The PDK used here is IHP SG13G2 with a modified .lib file: the timing, capacitance and power values were changed, while the .lef, .gds and wire RC files are unchanged. All results below are for the modified .lib, and differ from what the original PDK gives.

`src/rtl/dcache_port_arb.sv`:
```
// Two-requester round-robin arbiter in front of a single dcache port.
// Responses are routed back by an in-order tag FIFO; flushed m0 work is dropped.
module dcache_port_arb #(
    parameter int DEPTH = 2
) (
    input  logic        clk,
    input  logic        rst_n,
    input  logic        flush_i,
    input  logic        m0_req_valid,
    output logic        m0_req_ready,
    input  logic [31:0] m0_req_addr,
    input  logic        m0_req_wr,
    input  logic [31:0] m0_req_wdata,
    input  logic [3:0]  m0_req_wstrb,
    output logic        m0_resp_valid,
    output logic [31:0] m0_resp_data,
    input  logic        m0_resp_ready,
    input  logic        m1_req_valid,
    output logic        m1_req_ready,
    input  logic [31:0] m1_req_addr,
    input  logic        m1_req_wr,
    input  logic [31:0] m1_req_wdata,
    input  logic [3:0]  m1_req_wstrb,
    output logic        m1_resp_valid,
    output logic [31:0] m1_resp_data,
    input  logic        m1_resp_ready,
    output logic        dc_req_valid,
    input  logic        dc_req_ready,
    output logic [31:0] dc_req_addr,
    output logic        dc_req_wr,
    output logic [31:0] dc_req_wdata,
    output logic [3:0]  dc_req_wstrb,
    input  logic        dc_resp_valid,
    input  logic [31:0] dc_resp_data,
    output logic        dc_resp_ready,
    output logic        busy_o,
    output logic        err_o
);

    logic [2:0] cnt_q, cnt_d;
    logic [1:0] wptr_q, wptr_d, rptr_q, rptr_d;
    logic [3:0] src_q, src_d, kill_q, kill_d;
    logic       last_q, last_d;
    logic       hold_q, hold_d, hold_sel_q, hold_sel_d;
    logic       err_q, err_d;
    logic       ok0, ok1, gnt, space, empty, push, pop, hsrc, hkill;

    assign ok0   = m0_req_valid & ~flush_i;
    assign ok1   = m1_req_valid;
    assign space = cnt_q < 3'(DEPTH);
    assign empty = (cnt_q == 3'd0);
    assign hsrc  = src_q[rptr_q];
    assign hkill = kill_q[rptr_q];

    // A stalled offer keeps its requester as long as it is still eligible.
    always_comb begin
        gnt = ok1;
        if (hold_q && (hold_sel_q ? ok1 : ok0))
            gnt = hold_sel_q;
        else if (ok0 && ok1)
            gnt = ~last_q;
    end

    assign dc_req_valid = rst_n & (ok0 | ok1) & space;
    assign dc_req_addr  = gnt ? m1_req_addr  : m0_req_addr;
    assign dc_req_wr    = gnt ? m1_req_wr    : m0_req_wr;
    assign dc_req_wdata = gnt ? m1_req_wdata : m0_req_wdata;
    assign dc_req_wstrb = gnt ? m1_req_wstrb : m0_req_wstrb;
    assign m0_req_ready = dc_req_valid & ~gnt & dc_req_ready;
    assign m1_req_ready = dc_req_valid & gnt & dc_req_ready;
    assign push         = dc_req_valid & dc_req_ready;

    always_comb begin
        dc_resp_ready = 1'b0;
        m0_resp_valid = 1'b0;
        m1_resp_valid = 1'b0;
        if (rst_n) begin
            if (empty || hkill) begin
                dc_resp_ready = 1'b1;
            end else if (hsrc) begin
                dc_resp_ready = m1_resp_ready;
                m1_resp_valid = dc_resp_valid;
            end else begin
                dc_resp_ready = m0_resp_ready;
                m0_resp_valid = dc_resp_valid;
            end
        end
    end

    assign m0_resp_data = dc_resp_data;
    assign m1_resp_data = dc_resp_data;
    assign pop          = dc_resp_valid & dc_resp_ready & ~empty;

    always_comb begin
        src_d  = src_q;
        kill_d = kill_q;
        if (flush_i)
            kill_d = kill_q | ~src_q;
        if (push) begin
            src_d[wptr_q]  = gnt;
            kill_d[wptr_q] = flush_i & ~gnt;
        end
        wptr_d = wptr_q;
        if (push)
            wptr_d = (wptr_q == 2'(DEPTH - 1)) ? 2'd0 : wptr_q + 2'd1;
        rptr_d = rptr_q;
        if (pop)
            rptr_d = (rptr_q == 2'(DEPTH - 1)) ? 2'd0 : rptr_q + 2'd1;
        cnt_d = cnt_q;
        if (push && !pop)
            cnt_d = cnt_q + 3'd1;
        else if (pop && !push)
            cnt_d = cnt_q - 3'd1;
        last_d     = push ? gnt : last_q;
        hold_d     = dc_req_valid & ~dc_req_ready;
        hold_sel_d = gnt;
        err_d      = err_q | (rst_n & dc_resp_valid & empty);
    end

    always_ff @(posedge clk or negedge rst_n) begin
        if (!rst_n) begin
            cnt_q      <= 3'd0;
            wptr_q     <= 2'd0;
            rptr_q     <= 2'd0;
            src_q      <= 4'd0;
            kill_q     <= 4'd0;
            last_q     <= 1'b1;
            hold_q     <= 1'b0;
            hold_sel_q <= 1'b0;
            err_q      <= 1'b0;
        end else begin
            cnt_q      <= cnt_d;
            wptr_q     <= wptr_d;
            rptr_q     <= rptr_d;
            src_q      <= src_d;
            kill_q     <= kill_d;
            last_q     <= last_d;
            hold_q     <= hold_d;
            hold_sel_q <= hold_sel_d;
            err_q      <= err_d;
        end
    end

    assign busy_o = ~empty;
    assign err_o  = err_q;

endmodule

```
`config.mk`:
```
export PLATFORM = ihp-sg13g2
export DESIGN_NAME = dcache_port_arb
export DESIGN_NICKNAME = d
export VERILOG_FILES = /design/src/rtl/dcache_port_arb.sv
export SDC_FILE = /design/constraint.sdc
export NUM_CORES = 1
export LEC_CHECK = 0
export BUFFER_PORTS_ARGS = -buffer_cell sg13g2_buf_2
export CAP_MARGIN = 25
export CORE_MARGIN = 20
export CORE_UTILIZATION = 35
export CTS_CLUSTER_DIAMETER = 50
export DETAILED_ROUTE_END_ITERATION = 10
export GPL_TIMING_DRIVEN = 0
export LIB_FILES = /design/modified/sg13g2_stdcell_typ_1p20V_25C.lib
export PLACE_DENSITY = 0.87
export SKIP_LAST_GASP = 1
export SLEW_MARGIN = 20
export SYNTH_ARGS = -nofsm -noshare
export SYNTH_HDL_FRONTEND = slang
export SYNTH_SLANG_ARGS = --single-unit
```
`constraint.sdc`:
```
create_clock -name clk -period 2.4 [get_ports clk]
set_clock_uncertainty 0.05 [all_clocks]
set_input_delay 0 -clock clk [delete_from_list [all_inputs] [get_ports clk]]
set_output_delay 0 -clock clk [all_outputs]
set_load 0.05 [all_outputs]
```
`ihp-sg13g2_excerpts/config.mk`:
```
# From ihp-sg13g2/config.mk (excerpt)
# The design's config.mk overrides what is set with ?=.
export DONT_USE_CELLS += \
sg13g2_lgcp_1 \
sg13g2_sighold \
sg13g2_slgcp_1 \
sg13g2_dfrbp_2
export MIN_ROUTING_LAYER    ?= Metal2
export MAX_ROUTING_LAYER    ?= Metal5
```
`ihp-sg13g2_excerpts/tech.lef`:
```
# From ihp-sg13g2/lef/sg13g2_tech.lef (excerpt)
LAYER Metal2
  TYPE ROUTING ;
  DIRECTION VERTICAL ;
  PITCH 0.48 ;
  WIDTH 0.20 ;
END Metal2
LAYER Metal3
  TYPE ROUTING ;
  DIRECTION HORIZONTAL ;
  PITCH 0.42 ;
  WIDTH 0.20 ;
END Metal3
LAYER Metal4
  TYPE ROUTING ;
  DIRECTION VERTICAL ;
  PITCH 0.48 ;
  WIDTH 0.20 ;
END Metal4
LAYER Metal5
  TYPE ROUTING ;
  DIRECTION HORIZONTAL ;
  PITCH 0.42 ;
  WIDTH 0.20 ;
END Metal5
# From ihp-sg13g2/lef/sg13g2_stdcell.lef (excerpt)
SITE CoreSite
  CLASS CORE ;
  SIZE 0.48 BY 3.78 ;
END CoreSite
```
`ihp-sg13g2_excerpts/setRC.tcl`:
```
# From ihp-sg13g2/setRC.tcl (excerpt)
# kohm/um and pF/um, for estimates until the routed wires are extracted.
set_layer_rc -layer Metal2 -resistance 2.53519E-03 -capacitance 1.69121E-04
set_layer_rc -layer Metal3 -resistance 1.54329E-03 -capacitance 1.82832E-04
set_layer_rc -layer Metal4 -resistance 6.31424E-04 -capacitance 1.66454E-04
set_layer_rc -layer Metal5 -resistance 6.84051E-04 -capacitance 8.57431E-05
set_wire_rc -signal -resistance 2.07259E-03 -capacitance 1.73072E-04
set_wire_rc -clock -resistance 2.48603E-03 -capacitance 1.44812E-04
```
`ihp-sg13g2_excerpts/modified/cells.lib`:
```
/* modified .lib: these are not the original PDK's values */
/* Excerpt of the modified library that the flow read. It holds, for a selection of cell families,
   the type with the most total area after synthesis of the first run. Some cells of the worst setup
   path after synthesis of the first run are included. Delay tables are given for some arcs of that
   path, cut to the rows and columns near its slews and loads. Where several tables fit an arc's
   edges, the slowest sets its delay; tables that set no delay on this path are left out. Further
   tables are examples, with their first few index points only. Everything else is left out. */
/* /design/modified/sg13g2_stdcell_typ_1p20V_25C.lib (modified) */
library (sg13g2_stdcell_typ_1p20V_25C) {
  delay_model : table_lookup;
  capacitive_load_unit (1,pf);
  leakage_power_unit : "1pW";
  time_unit : "1ns";
  voltage_unit : "1V";
  input_threshold_pct_fall : 50;
  input_threshold_pct_rise : 50;
  nom_voltage : 1.2;
  output_threshold_pct_fall : 50;
  output_threshold_pct_rise : 50;
  slew_lower_threshold_pct_fall : 20;
  slew_lower_threshold_pct_rise : 20;
  slew_upper_threshold_pct_fall : 80;
  slew_upper_threshold_pct_rise : 80;
  power_lut_template (POWER_7x7ds1) {
    variable_1 : input_transition_time;
    variable_2 : total_output_net_capacitance;
  }
  lu_table_template (TIMING_DELAY_7x7ds1) {
    variable_1 : input_net_transition;
    variable_2 : total_output_net_capacitance;
  }
  power_lut_template (passive_POWER_7x1ds1) {
    variable_1 : input_transition_time;
  }
  cell (sg13g2_a21oi_1) {
    area : 9.072;
    cell_leakage_power : 217.506;
    pin (Y) {
      direction : "output";
      function : "!((A1*A2)+B1)";
      timing () {
        related_pin : "B1";
        timing_sense : negative_unate;
        timing_type : combinational;
        when : "(A1 * !A2)";
        cell_fall (TIMING_DELAY_7x7ds1) {
          index_1 ("0.6408, 1.263, 2.5074");
          index_2 ("0.001, 0.0234");
          values ( \
            "0.144476, 0.452174", \
            "0.183408, 0.619947", \
            "0.227405, 0.834477" \
          );
        }
      }
    }
    pin (A1) {
      direction : "input";
      capacitance : 0.0029235;
      rise_capacitance : 0.00289634;
      fall_capacitance : 0.00295066;
    }
    pin (A2) {
      direction : "input";
      capacitance : 0.00295801;
      rise_capacitance : 0.00300295;
      fall_capacitance : 0.00291307;
    }
    pin (B1) {
      direction : "input";
      capacitance : 0.00279194;
      rise_capacitance : 0.00286034;
      fall_capacitance : 0.00272356;
    }
  }
  cell (sg13g2_and2_1) {
    area : 9.072;
    cell_leakage_power : 249.074;
    pin (X) {
      direction : "output";
      function : "(A*B)";
      timing () {
        related_pin : "A";
        timing_sense : positive_unate;
        timing_type : combinational;
        cell_rise (TIMING_DELAY_7x7ds1) {
          index_1 ("0.0186, 0.0966, 0.174");
          index_2 ("0.001, 0.0234");
          values ( \
            "0.0762421, 0.155344", \
            "0.11326, 0.193482", \
            "0.137553, 0.218724" \
          );
        }
      }
    }
    pin (A) {
      direction : "input";
      capacitance : 0.00244086;
      rise_capacitance : 0.0024426;
      fall_capacitance : 0.00243911;
    }
    pin (B) {
      direction : "input";
      capacitance : 0.00243468;
      rise_capacitance : 0.00248592;
      fall_capacitance : 0.00238343;
    }
  }
  cell (sg13g2_buf_1) {
    area : 7.2576;
    cell_leakage_power : 127.968;
    pin (X) {
      direction : "output";
      function : "A";
      timing () {
        related_pin : "A";
        timing_sense : positive_unate;
        timing_type : combinational;
        cell_rise (TIMING_DELAY_7x7ds1) {
          index_1 ("0.0186, 0.0966");
          index_2 ("0.001, 0.0234, 0.039");
          values ( \
            "0.0631201, 0.14645, 0.201792", \
            "0.105377, 0.18952, 0.244951" \
          );
        }
      }
      internal_power () {
        related_pin : "A";
        rise_power (POWER_7x7ds1) {
          index_1 ("0.0186, 0.0966, 0.174");
          index_2 ("0.001, 0.0234");
          values ( \
            "0.00480011, 0.00514451", \
            "0.00457216, 0.00485445", \
            "0.00460407, 0.00481116" \
          );
        }
      }
    }
    pin (A) {
      direction : "input";
      capacitance : 0.00205968;
      rise_capacitance : 0.00208638;
      fall_capacitance : 0.00203299;
    }
  }
  cell (sg13g2_dfrbpq_1) {
    area : 48.9888;
    cell_leakage_power : 714.722;
    pin (Q) {
      direction : "output";
      function : "IQ";
      timing () {
        related_pin : "CLK";
        timing_sense : non_unate;
        timing_type : rising_edge;
        cell_fall (TIMING_DELAY_7x7ds1) {
          index_1 ("0.0186, 0.0966");
          index_2 ("0.001, 0.0234");
          values ( \
            "0.154285, 0.209118", \
            "0.191894, 0.246853" \
          );
        }
      }
    }
    pin (CLK) {
      direction : "input";
      capacitance : 0.00290816;
      rise_capacitance : 0.00311782;
      fall_capacitance : 0.00266357;
      internal_power () {
        rise_power (passive_POWER_7x1ds1) {
          index_1 ("0.0186, 0.0966");
          values ( \
            "0.00839557, 0.00810198" \
          );
        }
      }
    }
    pin (D) {
      direction : "input";
      capacitance : 0.0014906;
      rise_capacitance : 0.00148001;
      fall_capacitance : 0.00150121;
    }
    pin (RESET_B) {
      direction : "input";
      capacitance : 0.00534099;
      rise_capacitance : 0.00535142;
      fall_capacitance : 0.0053323;
    }
    ff (IQ,IQN) {
      clear : "RESET_B'";
      clocked_on : "CLK";
      next_state : "D";
    }
  }
  cell (sg13g2_inv_1) {
    area : 5.4432;
    cell_leakage_power : 111.516;
    pin (Y) {
      direction : "output";
      function : "!(A)";
      timing () {
        related_pin : "A";
        timing_sense : negative_unate;
        timing_type : combinational;
        cell_rise (TIMING_DELAY_7x7ds1) {
          index_1 ("0.0186, 0.0966");
          index_2 ("0.001, 0.0234");
          values ( \
            "0.024472, 0.101027", \
            "0.0474017, 0.151581" \
          );
        }
      }
    }
    pin (A) {
      direction : "input";
      capacitance : 0.00232263;
      rise_capacitance : 0.00236455;
      fall_capacitance : 0.00228073;
    }
  }
  cell (sg13g2_mux2_1) {
    area : 18.144;
    cell_leakage_power : 514.849;
    pin (X) {
      direction : "output";
      function : "(!S*A0)+(S*A1)";
      timing () {
        related_pin : "A0";
        timing_sense : positive_unate;
        timing_type : combinational;
        cell_rise (TIMING_DELAY_7x7ds1) {
          index_1 ("0.0186, 0.0966, 0.174");
          index_2 ("0.001, 0.0234, 0.039");
          values ( \
            "0.0769849, 0.1458, 0.189055", \
            "0.111591, 0.18073, 0.22408", \
            "0.13514, 0.20515, 0.248638" \
          );
        }
      }
      internal_power () {
        related_pin : "S";
        rise_power (POWER_7x7ds1) {
          index_1 ("0.0186, 0.0966, 0.174");
          index_2 ("0.001, 0.0234, 0.039");
          values ( \
            "0.00798756, 0.00832249, 0.00834669", \
            "0.00790718, 0.00822512, 0.00827651", \
            "0.00787972, 0.00813536, 0.00818957" \
          );
        }
      }
    }
    pin (A0) {
      direction : "input";
      capacitance : 0.00308641;
      rise_capacitance : 0.00313354;
      fall_capacitance : 0.00303927;
    }
    pin (A1) {
      direction : "input";
      capacitance : 0.00320192;
      rise_capacitance : 0.00324886;
      fall_capacitance : 0.00315498;
    }
    pin (S) {
      direction : "input";
      capacitance : 0.00560584;
      rise_capacitance : 0.00565721;
      fall_capacitance : 0.00555447;
    }
  }
  cell (sg13g2_nand3_1) {
    area : 9.072;
    cell_leakage_power : 170.01;
    pin (Y) {
      direction : "output";
      function : "!(A*B*C)";
    }
    pin (A) {
      direction : "input";
      capacitance : 0.00224622;
      rise_capacitance : 0.00227428;
      fall_capacitance : 0.00221816;
    }
    pin (B) {
      direction : "input";
      capacitance : 0.0023474;
      rise_capacitance : 0.00242963;
      fall_capacitance : 0.00226517;
    }
    pin (C) {
      direction : "input";
      capacitance : 0.00232375;
      rise_capacitance : 0.0024182;
      fall_capacitance : 0.00222931;
    }
  }
  cell (sg13g2_nand4_1) {
    area : 10.8864;
    pin (Y) {
      direction : "output";
      function : "!(A*B*C*D)";
      timing () {
        related_pin : "D";
        timing_sense : negative_unate;
        timing_type : combinational;
        cell_fall (TIMING_DELAY_7x7ds1) {
          index_1 ("0.0186, 0.0966");
          index_2 ("0.001, 0.0234, 0.039");
          values ( \
            "0.0887632, 0.279152, 0.41028", \
            "0.11641, 0.310284, 0.441798" \
          );
        }
      }
    }
    pin (A) {
      direction : "input";
      capacitance : 0.0022394;
      rise_capacitance : 0.00226393;
      fall_capacitance : 0.00221487;
    }
    pin (B) {
      direction : "input";
      capacitance : 0.00234807;
      rise_capacitance : 0.00242344;
      fall_capacitance : 0.00227268;
    }
    pin (C) {
      direction : "input";
      capacitance : 0.00236267;
      rise_capacitance : 0.00244797;
      fall_capacitance : 0.00227738;
    }
    pin (D) {
      direction : "input";
      capacitance : 0.00233949;
      rise_capacitance : 0.00243459;
      fall_capacitance : 0.00224439;
    }
  }
  cell (sg13g2_nor2_1) {
    area : 7.2576;
    cell_leakage_power : 116.093;
    pin (Y) {
      direction : "output";
      function : "!(A+B)";
      timing () {
        related_pin : "B";
        timing_sense : negative_unate;
        timing_type : combinational;
        cell_rise (TIMING_DELAY_7x7ds1) {
          index_1 ("0.0966, 0.174, 0.3294");
          index_2 ("0.039, 0.0648");
          values ( \
            "0.481145, 0.725139", \
            "0.537804, 0.781681", \
            "0.649119, 0.900754" \
          );
        }
      }
    }
    pin (A) {
      direction : "input";
      capacitance : 0.00231092;
      rise_capacitance : 0.00228926;
      fall_capacitance : 0.00233258;
    }
    pin (B) {
      direction : "input";
      capacitance : 0.00221849;
      rise_capacitance : 0.00227451;
      fall_capacitance : 0.00216246;
    }
  }
  cell (sg13g2_nor2_2) {
    area : 10.8864;
    pin (Y) {
      direction : "output";
      function : "!(A+B)";
      timing () {
        related_pin : "A";
        timing_sense : negative_unate;
        timing_type : combinational;
        cell_rise (TIMING_DELAY_7x7ds1) {
          index_1 ("0.0186, 0.0966");
          index_2 ("0.001, 0.0234, 0.039");
          values ( \
            "0.0646071, 0.174173, 0.248558", \
            "0.102874, 0.224513, 0.300204" \
          );
        }
      }
    }
    pin (A) {
      direction : "input";
      capacitance : 0.00441052;
      rise_capacitance : 0.00437578;
      fall_capacitance : 0.00444527;
    }
    pin (B) {
      direction : "input";
      capacitance : 0.00425928;
      rise_capacitance : 0.00437085;
      fall_capacitance : 0.00414771;
    }
  }
  cell (sg13g2_o21ai_1) {
    area : 9.072;
    cell_leakage_power : 127.906;
    pin (Y) {
      direction : "output";
      function : "!((A1+A2)*B1)";
      timing () {
        related_pin : "A1";
        timing_sense : negative_unate;
        timing_type : combinational;
        cell_rise (TIMING_DELAY_7x7ds1) {
          index_1 ("0.0186, 0.0966");
          index_2 ("0.001, 0.0234");
          values ( \
            "0.0641678, 0.214682", \
            "0.0915344, 0.245791" \
          );
        }
      }
    }
    pin (A1) {
      direction : "input";
      capacitance : 0.00262981;
      rise_capacitance : 0.00270206;
      fall_capacitance : 0.00255756;
    }
    pin (A2) {
      direction : "input";
      capacitance : 0.00260567;
      rise_capacitance : 0.00275148;
      fall_capacitance : 0.00245985;
    }
    pin (B1) {
      direction : "input";
      capacitance : 0.00250351;
      rise_capacitance : 0.0025737;
      fall_capacitance : 0.00243332;
    }
  }
  cell (sg13g2_or2_1) {
    area : 9.072;
    cell_leakage_power : 206.811;
    pin (X) {
      direction : "output";
      function : "(A+B)";
      timing () {
        related_pin : "A";
        timing_sense : positive_unate;
        timing_type : combinational;
        cell_rise (TIMING_DELAY_7x7ds1) {
          index_1 ("0.0186, 0.0966, 0.174");
          index_2 ("0.001, 0.0234, 0.039");
          values ( \
            "0.071022, 0.15415, 0.208875", \
            "0.117848, 0.201635, 0.256428", \
            "0.148046, 0.232929, 0.287669" \
          );
        }
      }
    }
    pin (A) {
      direction : "input";
      capacitance : 0.00202437;
      rise_capacitance : 0.00201663;
      fall_capacitance : 0.00203212;
    }
    pin (B) {
      direction : "input";
      capacitance : 0.00188364;
      rise_capacitance : 0.00192615;
      fall_capacitance : 0.00184112;
    }
  }
  cell (sg13g2_xnor2_1) {
    area : 14.5152;
    cell_leakage_power : 253.197;
    pin (Y) {
      direction : "output";
      function : "!(A^B)";
      timing () {
        related_pin : "A";
        timing_sense : non_unate;
        timing_type : combinational;
        cell_rise (TIMING_DELAY_7x7ds1) {
          index_1 ("0.0186, 0.0966, 0.174");
          index_2 ("0.001, 0.0234, 0.039");
          values ( \
            "0.0641874, 0.21997, 0.326089", \
            "0.0966866, 0.257928, 0.364477", \
            "0.116876, 0.290713, 0.398183" \
          );
        }
      }
    }
    pin (A) {
      direction : "input";
      capacitance : 0.00528448;
      rise_capacitance : 0.00531568;
      fall_capacitance : 0.00525328;
    }
    pin (B) {
      direction : "input";
      capacitance : 0.00478301;
      rise_capacitance : 0.00480303;
      fall_capacitance : 0.00476299;
    }
  }
}
```
The following results are with the modified .lib, not the original.
The excerpt's cells in the synthesized netlist of the first run
{"cell": "mux2_1", "count": 73, "total_area_um2": 1324.5}
{"cell": "dfrbpq_1", "count": 19, "total_area_um2": 930.8}
{"cell": "buf_1", "count": 64, "total_area_um2": 464.5}
{"cell": "a21oi_1", "count": 8, "total_area_um2": 72.6}
{"cell": "inv_1", "count": 10, "total_area_um2": 54.4}
{"cell": "xnor2_1", "count": 3, "total_area_um2": 43.5}
{"cell": "and2_1", "count": 4, "total_area_um2": 36.3}
{"cell": "nand3_1", "count": 4, "total_area_um2": 36.3}
{"cell": "nor2_1", "count": 5, "total_area_um2": 36.3}
{"cell": "o21ai_1", "count": 4, "total_area_um2": 36.3}
{"cell": "nor2_2", "count": 2, "total_area_um2": 21.8}
{"cell": "nand4_1", "count": 1, "total_area_um2": 10.9}
{"cell": "or2_1", "count": 1, "total_area_um2": 9.1}
{"cell": "types not in the excerpt (15)", "count": 31, "total_area_um2": 401.0}
{"cell": "total", "count": 229, "total_area_um2": 3478.2}

Slew, load and delay along the worst setup path after synthesis of the first run
OpenSTA, ideal clock, no wires.
{"block": "synth_path_start", "path_kind": "flip-flop to flip-flop", "launch_clk_at_ns": 0.0000}
{"cell": "dfrbpq_1", "pins": "CLK to Q", "edge_in_out": "rise to fall", "input_slew_ns": 0.0000, "output_load_pF": 0.0107, "arc_delay_ns": 0.1690}
{"cell": "nor2_2", "pins": "A to Y", "edge_in_out": "fall to rise", "input_slew_ns": 0.0422, "output_load_pF": 0.0074, "arc_delay_ns": 0.1084}
{"cell": "nand4_1", "pins": "D to Y", "edge_in_out": "rise to fall", "input_slew_ns": 0.0879, "output_load_pF": 0.0161, "arc_delay_ns": 0.2438}
{"cell": "nor2_1", "pins": "B to Y", "edge_in_out": "fall to rise", "input_slew_ns": 0.2238, "output_load_pF": 0.0529, "arc_delay_ns": 0.7058}
{"cell": "a21oi_1", "pins": "B1 to Y", "edge_in_out": "rise to fall", "input_slew_ns": 0.7443, "output_load_pF": 0.0015, "arc_delay_ns": 0.1583}
{"block": "synth_path_end", "t_arrival_ns": 1.3853, "t_required_ns": 2.1656, "path_slack_ns": 0.7803}

The following results are with the modified .lib, not the original.
==> results of run 1 <==
final timing paths:
kind	startpoint	end	slack [ns]	cells after the start
setup / recovery	last_q	m0_req_ready	0.47	9
hold / removal	flush_i	kill_q[0]	0.02	3
setup reg to reg	last_q	src_q[0]	0.85	8
hold reg to reg	src_q[2]	src_q[2]	0.28	1
max in group asynchronous	rst_n	wptr_q[1]	1.91	3
min in group asynchronous	rst_n	src_q[0]	0.23	3
logic make-up after synthesis:
kind of cell,after synthesis,share of synthesized area [%]
multiplexers,76,40.85
AND/OR/NAND/NOR,33,9.181
AO/OA/AOI/OAI,14,3.860
XOR/XNOR,4,1.669
flip-flops,19,26.76
buffers and inverters,83,17.68
routing by layer:
metal   vias to the layer above  share of wire (%)  global-route usage [%]
Metal1                     1353                  -                       -
Metal4                        2                5.1                  0.5275
Metal2                     1314                 50                   32.17
Metal3                      116                 45                   21.04
Metal5                        -               0.16                       0
Yosys cell counts, types with 3 or more instances:
cell type and number:
nand3_1 4, buf_2 8, nand2_1 3, buf_1 64, nor2_1 5, dfrbpq_1 19
xnor2_1 3, and2_1 4, nor2b_1 3, a21oi_1 8, o21ai_1 4, mux2_1 73
inv_1 10
worst min-delay path, stage by stage:
cell	delay, ns
buf_2	0.10
a21oi_1	0.12
nor2_1	0.06
sequential cells by signal (all words and copies together), names as in the netlist, 2 cells and up:
name and cells:
rptr_q 2, kill_q 4, cnt_q 3, src_q 4
wptr_q 2
area by class of cell:
class                   count  area (um2)  share of cell area, %
plain buffers              73       560.7                  8.938
repair buffers            300        2707                  43.16
clock buffers               6       87.09                  1.388
multi-input cells         127        1932                  30.81
inverters                  10       54.43                 0.8678
flip-flops and latches     19       930.8                  14.84
power by group:
part | switching (W) | total (W) | internal (W)
clock | 0.0000699 | 0.000147 | 0.0000766
sequential | 0.0000636 | 0.000487 | 0.000424
combinational | 0.000574 | 0.000911 | 0.000337
total | 0.000707 | 0.00154 | 0.000837
through the flow:
stage | instances | area, um2 | hold slack [ns] | total power (W) | util, %
floorplan | 229 | 3478 | 0.01628 | 0.001097 | -
global placement | 516 | 6082 | 0.1159 | 0.001361 | 64.77
detailed placement | 528 | 6169 | 0.1228 | 0.001397 | 65.70
CTS | 535 | 6272 | 0.01955 | 0.001545 | 66.80
global route | 535 | 6272 | 0.04686 | 0.001604 | 66.80
finish | 535 | 6272 | 0.02092 | 0.001545 | 66.80
==> flow_metrics.py, run 1 <==
metrics = {
    "sta": {
        "post-route-period-util_pct": 80.53,
        "tns_ns": 0,
        "fmax_mhz": 517.4,
        "hold_viol": 0,
        "setup_viol": 0,
        "drv_fanout": 0,
        "slew_headroom_pct": 84.85,
        "slew_violations": 0,
        "rsz0062_at_grt": "false",
        "worst_slack_ns": 0.4674,
        "worst_pin_slew_ns": 0.3798,
        "min_period_ns": 1.933,
    },
    "logic_synthesis": {
        "synth_area_leader_cell": "mux2_1",
        "syn_area_um2": 3478,
        "synth_area_per_cell_um2": 15.19,
        "yosys_warnings": 1,
        "synthCells": 229,
        "seq_area_frac_synth_pct": 26.76,
        "synthDistinctLibCells": 28,
        "synth_top_area_share_pct": 38.08,
        "syn-num-nets": 408,
        "synthTopCellsByArea": "mux2_1, dfrbpq_1, buf_1, mux4_1, a21oi_1",
        "synth-seq-cells": 19,
        "ys.flop_type": "dfrbpq_1",
    },
    "worst_setup_path": {
        "cpPeakStageDelay_ns": 0.28,
        "critPathArrivalTime_ns": 1.88,
        "path_class": "reg2out",
        "cpLargestDelayFamily": "buffers and inverters",
        "path_buf_inv": 6,
        "cp_cell_sequence": "inv_1 > o21ai_1 > o21ai_1 > buf_2 > buf_8 > buf_1 > inv_1 > nor2_1 > buf_2",
        "end_kind": "output port",
        "crit_slowest_cell": "buf_1",
        "cp-start-kind": "register",
        "critPathMaxFanout": 8,
        "crit_required_ns": 2.35,
    },
    "finish": {
        "layout_common_cells": "buf_2, buf_1, mux2_1",
        "area_growth_pct": 80.33,
        "nNetsFinal": 715,
        "n_fill_cell": 468,
        "layout_commonest_cell": "buf_2",
        "drive_above_1_share_pct": 57.38,
        "n_antenna_cell": 0,
    },
    "routing": {
        "routedWlPerCell_um": 36.47,
        "routedLengthmetal2_um": 9704,
        "drc": 0,
        "drt-total-wl_um": 19510,
        "drt_first_iter_violations": 206,
        "drt_pass1_iterations": 4,
        "wl_metal4_um": 1000,
        "wl_metal3_um": 8771,
        "avgViaCountPerCell": 5.206,
        "via_count": 2785,
        "ant_nets": 0,
    },
    "die": {
        "die_w_um": 139.7,
        "die_h_um": 139.7,
        "floorplan.initialDensity_pct": 37.04,
        "fp-row-count": 25,
        "design.core.area_um2": 9390,
        "num_tap_cells": 0,
        "io_pins": 320,
        "dieArea_um2": 19510,
    },
    "place": {
        "dpl.hpwl_um": 18020,
        "place_ws_ns": 0.6763,
        "io_buffers": 287,
        "globalplace.congestion": 0.7498,
    },
    "power_and_ir_drop": {
        "leakage_nw": 361.3,
        "power.density_nw_per_um2": 246.3,
        "peakVddDrop_v": 0.002006,
    },
    "clocking": {
        "cts_setup_buffers": 0,
        "clock_sinks": 19,
        "cts_tree": "done",
        "holdBufCountCts": 1,
        "cts_root_buffer": "buf_4",
        "clkLatencyLatePin_ns": 0.24,
        "cts.path.max_buffers": 2,
        "htree_levels": 2,
        "clk_pin_slew_ns": 0.05,
        "cts_buffers": 5,
        "cts-resized-gates": 0,
    },
    "worst_hold_path": {
        "min_path_type": "in2reg",
    },
    "grt": {
        "grt_max_degree": 9,
        "grt-ovfl-total": 0,
        "first_global_vias": 2833,
        "grt_usage_pct": 13.08,
        "grt_pass1_wl_um": 26240,
        "grt_antenna_before_repair": 0,
    },
    "run_status": {
        "status": "finished, final reports clean",
    },
    "job": {
        "maxCapViolations": 0,
    },
}
Note: power is estimated with default switching activity, not from simulation.
==> run 2, diff against run 1 <==
--- a/config.mk
+++ b/config.mk
@@ -8,12 +8,12 @@
 export BUFFER_PORTS_ARGS = -buffer_cell sg13g2_buf_2
 export CAP_MARGIN = 25
 export CORE_MARGIN = 20
-export CORE_UTILIZATION = 35
+export CORE_UTILIZATION = 33
 export CTS_CLUSTER_DIAMETER = 50
 export DETAILED_ROUTE_END_ITERATION = 10
 export GPL_TIMING_DRIVEN = 0
 export LIB_FILES = /design/modified/sg13g2_stdcell_typ_1p20V_25C.lib
-export PLACE_DENSITY = 0.87
+export PLACE_DENSITY = 0.82
 export SKIP_LAST_GASP = 1
 export SLEW_MARGIN = 20
 export SYNTH_ARGS = -nofsm -noshare
==> constraint.sdc (replaced) <==
create_clock -name clk -period 1.8 [get_ports clk]
set_clock_uncertainty 0.05 [all_clocks]
set_input_delay 0 -clock clk [delete_from_list [all_inputs] [get_ports clk]]
set_output_delay 0 -clock clk [all_outputs]
set_load 0.05 [all_outputs]
The following results are with the modified .lib, not the original.
==> flow_metrics.py, run 2 (synthesis gave the netlist of run 1 again) <==
metrics = {
    "routing": {
        "drt_first_iter_violations": 113,
        "drt_pass1_iterations": 4,
        "drc": 0,
        "drt-total-wl_um": 17390,
        "avgViaCountPerCell": 4.882,
        "ant_nets": 0,
        "via_count": 2607,
        "routedWlPerCell_um": 32.57,
    },
    "grt": {
        "use_metal3_pct": 15.71,
        "grt_busiest_layer": "Metal2",
        "first_global_vias": 2600,
        "grt_pass1_wl_um": 22820,
        "grtUsagemetal2_pct": 29.66,
        "grt-ovfl-total": 0,
        "grt_usage_pct": 10.91,
        "grt_use_metal4_pct": 0,
        "grt_antenna_before_repair": 0,
        "grt_max_degree": 9,
    },
    "power_and_ir_drop": {
        "power.density_nw_per_um2": 324.7,
        "pwr-share-comb_pct": 58.7,
        "power_w": 0.002039,
        "internal-power_w": 0.001118,
        "leakage_nw": 417.7,
        "power_switching_w": 0.0009206,
        "swShare_pct": 45.15,
        "clock_power_share_pct": 9.7,
        "peakVddDrop_v": 0.003598,
        "p_seq_share_pct": 31.6,
    },
    "clocking": {
        "cts_root_buffer": "buf_4",
        "htree_levels": 2,
        "cts.path.max_buffers": 2,
        "clock_sinks": 19,
        "cts_setup_buffers": 0,
        "cts_tree": "done",
        "clk_pin_slew_ns": 0.05,
        "clkLatencyLatePin_ns": 0.25,
        "cts_buffers": 5,
    },
    "sta": {
        "slew_headroom_pct": 84.24,
        "rsz0062_at_grt": "false",
        "tns_ns": 0,
        "setup_viol": 0,
        "min_period_ns": 1.630,
        "worst_slack_ns": 0.1704,
        "worst_pin_slew_ns": 0.3952,
        "drv_fanout": 0,
        "finalHoldWorstSlack_ns": 0.01614,
        "slew_violations": 0,
        "hold_viol": 0,
        "fmax_mhz": 613.6,
        "post-route-period-util_pct": 90.54,
    },
    "die": {
        "num_tap_cells": 0,
        "die_w_um": 142.7,
        "dieArea_um2": 20350,
        "die_h_um": 142.7,
        "io_pins": 320,
        "floorplan.initialDensity_pct": 34.62,
        "design.core.area_um2": 10050,
        "fp-row-count": 26,
    },
    "worst_setup_path": {
        "reg2reg_from": "rptr_q[0]",
        "startpoint": "last_q",
        "reg2reg_depth": 5,
        "critPathArrivalTime_ns": 1.58,
        "r2r_setup_slack_ns": 0.43,
        "critPathMaxFanout": 8,
        "crit_required_ns": 1.75,
        "path_class": "reg2out",
        "cp-start-kind": "register",
        "end_kind": "output port",
        "worstReg2RegEnd": "cnt_q[0]",
    },
    "finish": {
        "layout_common_cells": "buf_2, mux2_1, buf_1",
        "design_area_um2": 6280,
        "n_antenna_cell": 0,
        "area_growth_pct": 80.54,
        "layout_commonest_cell": "buf_2",
        "nNetsFinal": 714,
        "reg_top3": "kill_q x4, src_q x4, cnt_q x3",
        "n_fill_cell": 540,
        "drive_above_1_share_pct": 58.99,
    },
    "place": {
        "globalplace.congestion": 0.6479,
        "dpl.hpwl_um": 16070,
        "place_area_um2": 6162,
        "io_buffers": 287,
        "place_ws_ns": 0.1820,
    },
    "worst_hold_path": {
        "hold_start": "flush_i",
        "min_path_type": "in2reg",
        "hold-path-endpoint": "kill_q[0]",
        "holdPathStages": 3,
    },
    "run_status": {
        "status": "finished, final reports clean",
    },
    "job": {
        "maxCapViolations": 0,
    },
}
==> run 2: changes by cell type in the layout (fill, tap and decap cells not counted), sizes merged <==
cell | before | now
buf | 378 | 377
==> run 2: what timing repair did <==
item	CTS	global route
pin swaps	0	0
hold buffers	1	0
endpoints found under the setup margin	1	48
gates resized for setup	2	6
gates cloned	0	0
hold endpoints to repair	1	0
==> run 2: how the worst max path moves through the flow <==
stage                            end  slack (ns)  cells after the start
global placement            src_q[0]        0.42                      4
CTS                 dc_req_wdata[10]        0.02                      8
global route            m0_req_ready       0.002                      9
floorplan                     last_q        0.18                      4
finish                  m0_req_ready        0.17                      9
detailed placement      m0_req_ready        0.18                      9
==> run 2: cell type report <==
type	count	area (um2)	share of cell area, %
inverter	10	56.25	0.8957
multi-input combinational	127	1932	30.77
timing repair buffer	299	2713	43.20
buffer	73	560.7	8.928
clock buffer	6	87.09	1.387
sequential	19	930.8	14.82
==> run 2: power by group through the flow <==
stage / combinational (W) / clock (W) / sequential [W]
finish: 0.00120 / 0.000197 / 0.000645
global route: 0.00125 / 0.000221 / 0.000655
CTS: 0.00120 / 0.000201 / 0.000646
detailed placement: 0.00119 / 0 / 0.000652
global placement: 0.00116 / 0 / 0.000647
floorplan: 0.000834 / 0 / 0.000629
==> run 2: worst max-delay path: stages, from the launching register on <==
cell and delay [ns]:
dfrbpq_1 0.17, inv_1 0.05, o21ai_1 0.07, o21ai_1 0.08
buf_2 0.17, buf_8 0.13, buf_2 0.18, inv_2 0.11
nor2_1 0.12, buf_2 0.25
==> run 2: stage by stage <==
step           utilization, %  instances
6_report                62.50        534
5_1_grt                 62.50        534
4_1_cts                 62.39        534
3_5_place_dp            61.32        527
3_3_place_gp            60.53        516
2_1_floorplan               -        229
==> run 2: per-layer routing <==
layer	wire (um)	share of wire (%)
Metal2	10030	58
Metal5	0	0
Metal3	6813	39
Metal4	552	3.2
==> run 3, diff against run 2 <==
--- a/config.mk
+++ b/config.mk
@@ -13,7 +13,7 @@
 export DETAILED_ROUTE_END_ITERATION = 10
 export GPL_TIMING_DRIVEN = 0
 export LIB_FILES = /design/modified/sg13g2_stdcell_typ_1p20V_25C.lib
-export PLACE_DENSITY = 0.82
+export PLACE_DENSITY = 0.87
 export SKIP_LAST_GASP = 1
 export SLEW_MARGIN = 20
 export SYNTH_ARGS = -nofsm -noshare
The following results are with the modified .lib, not the original.
==> flow_metrics.py, run 3 (synthesis gave the netlist of run 1 again) <==
metrics = {
    "routing": {
        "routedWlPerCell_um": 33.94,
        "ant_nets": 0,
        "drc": 0,
        "avgViaCountPerCell": 5.125,
        "drt-total-wl_um": 18160,
        "drt_pass1_iterations": 4,
        "drt_first_iter_violations": 161,
        "via_count": 2742,
    },
    "clocking": {
        "cts.path.max_buffers": 2,
        "cts_root_buffer": "buf_4",
        "cts_setup_buffers": 0,
        "htree_levels": 2,
        "clock_sinks": 19,
        "cts_tree": "done",
        "cts_buffers": 5,
        "clk_pin_slew_ns": 0.05,
        "clkLatencyLatePin_ns": 0.24,
    },
    "power_and_ir_drop": {
        "swShare_pct": 45.46,
        "peakVddDrop_v": 0.003657,
        "p_seq_share_pct": 31.6,
        "clock_power_share_pct": 9.7,
        "leakage_nw": 420.3,
        "power.density_nw_per_um2": 326.1,
        "internal-power_w": 0.001119,
        "pwr-share-comb_pct": 58.6,
        "power_switching_w": 0.0009329,
    },
    "worst_setup_path": {
        "cp_cell_sequence": "inv_1 > o21ai_1 > o21ai_1 > buf_2 > buf_8 > buf_2 > inv_2 > nor2_1 > buf_4",
        "crit_slowest_cell": "buf_4",
        "critPathArrivalTime_ns": 1.62,
        "cpPeakStageDelay_ns": 0.24,
        "reg2reg_depth": 5,
        "critPathMaxFanout": 8,
        "path_class": "reg2out",
        "cp-start-kind": "register",
        "crit_required_ns": 1.75,
        "end_kind": "output port",
    },
    "grt": {
        "grt_antenna_before_repair": 0,
        "grt_usage_pct": 11.69,
        "grt-ovfl-total": 0,
        "grt_pass1_wl_um": 24450,
        "grt_max_degree": 9,
        "first_global_vias": 2805,
    },
    "die": {
        "die_h_um": 142.7,
        "die_w_um": 142.7,
        "dieArea_um2": 20350,
        "floorplan.initialDensity_pct": 34.62,
        "io_pins": 320,
        "design.core.area_um2": 10050,
        "fp-row-count": 26,
        "num_tap_cells": 0,
    },
    "run_status": {
        "status": "finished, final reports clean",
    },
    "finish": {
        "drive_above_1_share_pct": 58.88,
        "layout_common_cells": "buf_2, mux2_1, buf_1",
        "layout_commonest_cell": "buf_2",
        "nNetsFinal": 715,
        "reg_top3": "kill_q x4, src_q x4, cnt_q x3",
        "area_growth_pct": 80.91,
        "n_antenna_cell": 0,
    },
    "place": {
        "place_ws_ns": 0.1659,
        "io_buffers": 287,
        "globalplace.congestion": 0.7260,
        "dpl.hpwl_um": 16790,
    },
    "sta": {
        "setup_viol": 0,
        "worst_slack_ns": 0.1312,
        "hold_viol": 0,
        "fmax_mhz": 599.2,
        "min_period_ns": 1.669,
        "slew_headroom_pct": 83.63,
        "slew_violations": 0,
        "post-route-period-util_pct": 92.71,
        "drv_fanout": 0,
        "worst_pin_slew_ns": 0.4104,
        "rsz0062_at_grt": "true",
        "finalHoldWorstSlack_ns": 0.02279,
    },
    "worst_hold_path": {
        "holdPathStages": 3,
        "min_path_type": "in2reg",
    },
    "job": {
        "maxCapViolations": 0,
    },
}
[run 3: cell types whose count changed in the layout (fill, tap and decap cells not counted), sizes merged]
cell,previous run,this run
buf,377,378
[run 3: layout make-up]
cell class	count	area, um2
multi-input combinational	127	1932
inverter	10	56.25
buffer	73	560.7
timing repair buffer	300	2725
fill	519	3756
sequential	19	930.8
clock buffer	6	87.09
[run 3: per-layer routing]
metal   share of wire, %  GRT usage (%)  wire (um)  vias up
Metal2                56          30.79      10250     1286
Metal1                 -              -          -     1352
Metal3                41          17.33       7391      102
Metal5             0.066              0         12        -
Metal4               2.8         0.3251        504        2
[run 3: what timing repair did]
action,4_1_cts,5_1_grt
resized for setup,1,8
hold buffers,1,0
gates cloned,0,0
endpoints found under the hold margin,1,0
endpoints found under the setup margin,1,44
[run 3: metrics by stage]
| stage | total power, W | cells | instance area (um2) | utilization (%) | TNS [ns] |
|---|---|---|---|---|---|
| after floorplan | 0.001463 | 229 | 3478 | - | 0 |
| after global placement | 0.001806 | 516 | 6082 | 60.53 | 0 |
| after detailed placement | 0.001851 | 528 | 6169 | 61.39 | 0 |
| after CTS | 0.002052 | 535 | 6274 | 62.44 | 0 |
| after global routing | 0.002134 | 535 | 6292 | 62.62 | -0.006310 |
| final | 0.002052 | 535 | 6292 | 62.62 | 0 |
[run 3: final timing paths]
check / from / end / slack [ns]
setup / recovery: last_q / m0_req_ready / 0.13
hold / removal: flush_i / kill_q[0] / 0.02
setup reg to reg: rptr_q[0] / rptr_q[1] / 0.46
hold reg to reg: src_q[2] / src_q[2] / 0.29
max in group asynchronous: rst_n / cnt_q[2] / 1.32
min in group asynchronous: rst_n / rptr_q[0] / 0.24
[run 3: worst max-delay path: cells and delay by family (launching register included)]
| kind | cells | cell delay, ns |
|---|---|---|
| AO/OA/AOI/OAI | 2 | 0.16 |
| flip-flops | 1 | 0.18 |
| AND/OR/NAND/NOR | 1 | 0.15 |
| buffers and inverters | 6 | 0.90 |
[run 3: power groups by stage]
stage,sequential [W],clock (W),combinational [W]
after floorplan,0.000629,0,0.000834
after global placement,0.000647,0,0.00116
after detailed placement,0.000655,0,0.00120
after CTS,0.000649,0.000200,0.00120
after global routing,0.000661,0.000209,0.00126
final,0.000649,0.000199,0.00120
